--- src/rtl/projectile_pool.sv ---
// projectile_pool: per-player projectile slots with fire cooldown, off-screen retirement, hit/block and clash detection
module projectile_pool #(
  parameter int SLOTS = 4,
  parameter int SPEED = 4,
  parameter int COOLDOWN = 16,
  parameter int BALL_SIZE = 8,
  parameter int X_MAX = 639,
  parameter int BOX_W = 48,
  parameter int BOX_H = 96
) (
  input  logic                  Clk,
  input  logic                  Reset,
  input  logic                  frame_tick,
  input  logic                  start,
  input  logic [1:0]            fire,
  input  logic [1:0]            facing,
  input  logic [19:0]           spawn_x,
  input  logic [19:0]           spawn_y,
  input  logic [19:0]           box_x,
  input  logic [19:0]           box_y,
  input  logic [1:0]            blocking,
  output logic [2*SLOTS*10-1:0] ball_x,
  output logic [2*SLOTS*10-1:0] ball_y,
  output logic [2*SLOTS-1:0]    ball_active,
  output logic [1:0]            hit,
  output logic [1:0]            blocked,
  output logic                  clash
);
  localparam int N = 2 * SLOTS;
  localparam int CW = $clog2(COOLDOWN + 1);
  logic [N-1:0] act, dir, act_n, dir_n, off, surv, cl, hc, sel;
  logic [9:0] x [N];
  logic [9:0] y [N];
  logic [9:0] mx [N];
  logic [9:0] x_n [N];
  logic [9:0] y_n [N];
  logic [CW-1:0] cd [2];
  logic [CW-1:0] cd_n [2];
  logic [1:0] hp, sp;
  function automatic logic ovl(input logic [9:0] a, input logic [9:0] b, input int wb);
    return ({2'b0, a} <= {2'b0, b} + 12'(wb - 1)) && ({2'b0, b} <= {2'b0, a} + 12'(BALL_SIZE - 1));
  endfunction
  always_comb begin
    for (int k = 0; k < N; k++) begin
      mx[k] = dir[k] ? x[k] - 10'(SPEED) : x[k] + 10'(SPEED);
      off[k] = act[k] & (dir[k] ? ({1'b0, x[k]} < 11'(SPEED))
                                : ({1'b0, x[k]} + 11'(SPEED) > 11'(X_MAX + 1 - BALL_SIZE)));
      surv[k] = act[k] & ~off[k];
    end
  end
  always_comb begin
    cl = '0;
    for (int i = 0; i < SLOTS; i++)
      for (int j = SLOTS; j < N; j++)
        if (surv[i] && surv[j] && ovl(mx[i], mx[j], BALL_SIZE) && ovl(y[i], y[j], BALL_SIZE)) begin
          cl[i] = 1'b1;
          cl[j] = 1'b1;
        end
  end
  always_comb begin
    hp = '0;
    for (int k = 0; k < N; k++) begin
      hc[k] = surv[k] & ~cl[k]
            & ovl(mx[k], k < SLOTS ? box_x[19:10] : box_x[9:0], BOX_W)
            & ovl(y[k], k < SLOTS ? box_y[19:10] : box_y[9:0], BOX_H);
      if (hc[k]) hp[k >= SLOTS] = 1'b1;
    end
  end
  always_comb begin
    sel = '0;
    sp = '0;
    for (int p = 0; p < 2; p++)
      for (int s = 0; s < SLOTS; s++)
        if (fire[p] && cd[p] == '0 && !sp[p] && !act[p*SLOTS+s]) begin
          sel[p*SLOTS+s] = 1'b1;
          sp[p] = 1'b1;
        end
  end
  always_comb begin
    for (int k = 0; k < N; k++) begin
      act_n[k] = sel[k] | (surv[k] & ~cl[k] & ~hc[k]);
      dir_n[k] = sel[k] ? facing[k >= SLOTS] : dir[k];
      x_n[k] = sel[k] ? (k >= SLOTS ? spawn_x[19:10] : spawn_x[9:0]) : act_n[k] ? mx[k] : '0;
      y_n[k] = sel[k] ? (k >= SLOTS ? spawn_y[19:10] : spawn_y[9:0]) : act_n[k] ? y[k] : '0;
    end
    for (int p = 0; p < 2; p++)
      cd_n[p] = sp[p] ? CW'(COOLDOWN) : cd[p] != '0 ? cd[p] - 1'b1 : '0;
  end
  always_ff @(posedge Clk) begin
    if (Reset || !start) begin
      act <= '0;
      dir <= '0;
      x <= '{default: '0};
      y <= '{default: '0};
      cd <= '{default: '0};
      hit <= '0;
      blocked <= '0;
      clash <= 1'b0;
    end else begin
      hit <= frame_tick ? hp & ~{blocking[0], blocking[1]} : 2'b0;
      blocked <= frame_tick ? hp & {blocking[0], blocking[1]} : 2'b0;
      clash <= frame_tick & |cl;
      if (frame_tick) begin
        act <= act_n;
        dir <= dir_n;
        x <= x_n;
        y <= y_n;
        cd <= cd_n;
      end
    end
  end
  always_comb begin
    ball_x = '0;
    ball_y = '0;
    for (int k = 0; k < N; k++) begin
      ball_x[k*10 +: 10] = x[k];
      ball_y[k*10 +: 10] = y[k];
    end
  end
  assign ball_active = act;
endmodule

--- config.mk ---
export PLATFORM = asap7
export DESIGN_NAME = projectile_pool
export DESIGN_NICKNAME = d
export VERILOG_FILES = /design/src/rtl/projectile_pool.sv
export SDC_FILE = /design/constraint.sdc
export NUM_CORES = 2
export LEC_CHECK = 0
export BUFFER_PORTS_ARGS = -buffer_cell BUFx2_ASAP7_75t_R
export CAP_MARGIN = 10
export CORE_MARGIN = 3
export CORE_UTILIZATION = 38
export CORNER = WC
export DETAILED_ROUTE_END_ITERATION = 8
export GPL_TIMING_DRIVEN = 0
export PLACE_DENSITY_LB_ADDON = 0.1
export SLEW_MARGIN = 20
export SYNTH_ARGS = -nofsm -noshare
export SYNTH_HDL_FRONTEND = slang
export SYNTH_SLANG_ARGS = --single-unit
--- constraint.sdc ---
# times in ps, capacitances in fF
create_clock -name Clk -period 1080 [get_ports Clk]
set_clock_uncertainty 20 [all_clocks]
set_input_delay 108 -clock Clk [delete_from_list [all_inputs] [get_ports Clk]]
set_output_delay 108 -clock Clk [all_outputs]
set_load 2 [all_outputs]
==> results.json <==
{
  "outcome": "complete, but fails checks",
  "failed_checks": "setup timing",
  "dr.pass1.iters": 6,
  "dr_wl_m4_um": 6080,
  "cp-end-kind": "flop",
  "path_delay_family": "compound AO/OA/AOI/OAI gates",
  "avgRoutedWirePerCell_um": 5.29,
  "clock_path_buffers": 2,
  "grt_usage_pct": 17.2,
  "final_layout_size_suffix_gt1_share_pct": 50.0,
  "maxCapViolations": 0,
  "grt_pass1_wl_um": 38900,
  "clock_latency_ps": 136,
  "setup_ws_ps": -6.29,
  "gp_congestion": 0.712,
  "synth_area_leaders": "DFFHQNx1 9.8%, XNOR2x2 9.8%, BUFx2 6.6%",
  "ys_types": 45,
  "final_nets": 5494,
  "syn-cell-area_um2": 569,
  "p_clk_share_pct": 34.1,
  "clockRootBuffer": "BUFx8",
  "setup_viol": 7,
  "hold_path.class": "primary input to flop",
  "fill_cells": 8191,
  "wl_m3_um": 12900,
  "tritoncts": "done",
  "io_buffers": 247,
  "dr_total_vias": 61600,
  "slew_violations": 0,
  "crit_cells": 16,
  "placed_area_um2": 597,
  "routed.top_layer": "M7",
  "fin_cells": 5760,
  "synth_most_common_cell": "BUFx2",
  "cts_sinks": 191,
  "synth_ff_type": "DFFHQNx1",
  "synthTopCellsByCount": "513 x BUFx2, 370 x AO21x1, 346 x XNOR2x2",
  "critical_path.max_fanout": 10,
  "start_util_pct": 38.4,
  "swShare_pct": 36.7,
  "cts_buffers": 17,
  "max_slew.worst_pin.slew_ps": 286,
  "wirelength_um": 30500,
  "hold_viol": 0,
  "power.leakage_nw": 9780,
  "async_reset_ff_share_pct": 0,
  "synth_top_area_cell": "DFFHQNx1",
  "yosys_warnings": 1,
  "slew_headroom_pct": 10.7,
  "design_area_um2": 623,
  "crit_arrival_ps": 1176,
  "switchingPower_mw": 0.203,
  "grt_max_degree": 22,
  "dp_cells": 5604,
  "diodes": 0,
  "die-area_um2": 2000,
  "whs_path_depth": 3,
  "p_int_mw": 0.340,
  "die_w_um": 44.7,
  "synthCells": 4998,
  "grt_pass1_vias": 47100,
  "reg2reg_depth": 16,
  "syn2layout_area_growth_pct": 9.49,
  "cp_slowest_cell": "DFFHQNx1",
  "synth-seq-cells": 191,
  "start_kind": "flop",
  "critPathMostFrequentCell": "AO221x1",
  "rsz0062_at_grt": "true",
  "row_count": 142,
  "ant_nets": 0,
  "dp_hpwl_um": 25000,
  "p_seq_share_pct": 30.6,
  "path_buf_inv": 5,
  "combinationalPowerShare_pct": 35.3,
  "clk_pin_slew_ps": 27,
  "max_freq_mhz": 921,
  "postSynthAreaPerCell_um2": 0.114,
  "core_area_um2": 1480,
  "synth_seq_area_share_pct": 9.79,
  "die_h_um": 44.7,
  "synth_top_area_share_pct": 9.79,
  "wl_m2_um": 10200,
  "drt-initial-drc-count": 1774,
  "max_stage_delay_ps": 113,
  "cts-htree-levels": 4,
  "vdd_drop_max_v": 0.00135,
  "final.setup.tns_ps": -23.5,
  "viasPerCell": 10.7,
  "grt-ovfl-total": 0,
  "finalCritPeriodShare_pct": 101,
  "period_minus_slack_ps": 1086,
  "worstSetupPathType": "flop to flop",
  "worstPathCellList": "BUFx2, INVx1, AND2x2, AO221x1, OA211x2, AO221x1, AO221x1, AO211x2, AND5x1, AO31x2, OR5x2, INVx3, OA21x2, BUFx6f, AO32x1, BUFx2",
  "p_per_area_nw_per_um2": 889,
  "io_pins": 263,
  "required_ps": 1170,
  "synth_nets": 5101,
  "drc_errors": 0
}
## per-layer routing
layer | vias to the layer above | global-route usage [%]
M1 | 19500 | -
M3 | 6647 | 30.9
M4 | 841 | 12.7
M6 | 6 | 0.585
M7 | - | 0.0165
M2 | 34600 | 36.7
M5 | 78 | 3.88
## state kept, by name (all words and copies together) (netlist names)
| signal | flops |
|---|---|
| cd | 10 |
| dir | 8 |
| blocked | 2 |
| hit | 2 |
| clash | 1 |
| ball_y | 80 |
| ball_active | 8 |
| ball_x | 80 |
## kinds of logic after synthesis
| kind of cell | count (synthesis) | synth area share (%) |
|---|---|---|
| compound gates | 1835 | 39.7 |
| simple gates | 1481 | 24.5 |
| buf+inv | 874 | 9.62 |
| xor+xnor | 392 | 11.1 |
| fa+ha+maj | 225 | 5.36 |
| flops | 191 | 9.79 |
## cell usage in the layout, fill, tap and decap left out, types with 212 or more instances in the layout
cell type	Yosys	final
AO21x1	370	364
MAJx2	212	212
OR3x1	226	221
OA211x2	225	225
BUFx2	513	824
NAND2x1	265	254
AND2x2	239	237
OA21x2	263	263
INVx1	319	302
XNOR2x2	346	346
## power by group through the flow
stage / Combinational (mW) / Sequential (mW) / Clock [mW]
floorplan: 0.137 / 0.175 / 0
global placement: 0.184 / 0.175 / 0
detailed placement: 0.184 / 0.175 / 0
CTS: 0.188 / 0.169 / 0.188
global route: 0.197 / 0.169 / 0.194
finish: 0.196 / 0.169 / 0.189
## through the flow
stage | util [%] | worst slack (ps) | total power, mW | hold slack, ps
final | 42.0 | -6.29 | 0.554 | 13.1
after global routing | 42.0 | -8.85 | 0.560 | 4.17
after CTS | 41.6 | -2.63 | 0.545 | 0.497
after detailed placement | 40.3 | -288 | 0.360 | 86.7
after global placement | 40.3 | -333 | 0.359 | 87.4
after floorplan | - | 5.35 | 0.312 | 77.5
## cell type report
type	instances	area [µm²]	share of cell area [%]
buffer	522	40.7	6.54
clock buffer	17	5.31	0.852
clock inverter	15	4.51	0.723
inverter	331	15.2	2.44
multi-input combinational	3933	461	74.1
sequential	191	55.7	8.94
tap	356	10.4	1.67
timing repair buffer	395	29.7	4.78
## worst register-to-register path, stage delays in order (launching register included)
cell and delay, ps:
DFFHQNx1 113, BUFx2 78, INVx1 75, AND2x2 60, AO221x1 58, OA211x2 54, AO221x1 76, AO221x1 73
AO211x2 45, AND5x1 48, AO31x2 33, OR5x2 113, INVx3 40, OA21x2 49, BUFx6f 40, AO32x1 56
BUFx2 33
## final timing paths
check | slack (ps) | startpoint | endpoint
worst max-delay path | -6 | ball_x[70]$_SDFFE_PP0P_ | ball_y[79]$_SDFFE_PP0P_
worst min-delay path | 13 | spawn_x[6] | ball_x[36]$_SDFFE_PP0P_
worst max register to register | -6 | ball_x[70]$_SDFFE_PP0P_ | ball_y[79]$_SDFFE_PP0P_
worst min register to register | 92 | cd[9]$_SDFFE_PP0P_ | cd[9]$_SDFFE_PP0P_
## repair_timing
action                     CTS  global route
setup endpoints to repair  147            98
resized for setup          132            63
gates cloned                 2             2
hold endpoints to repair    13             1
hold buffers                12             1
setup buffers               69            60
pin swaps                   51            41
Power figures use the tool's default switching activity.
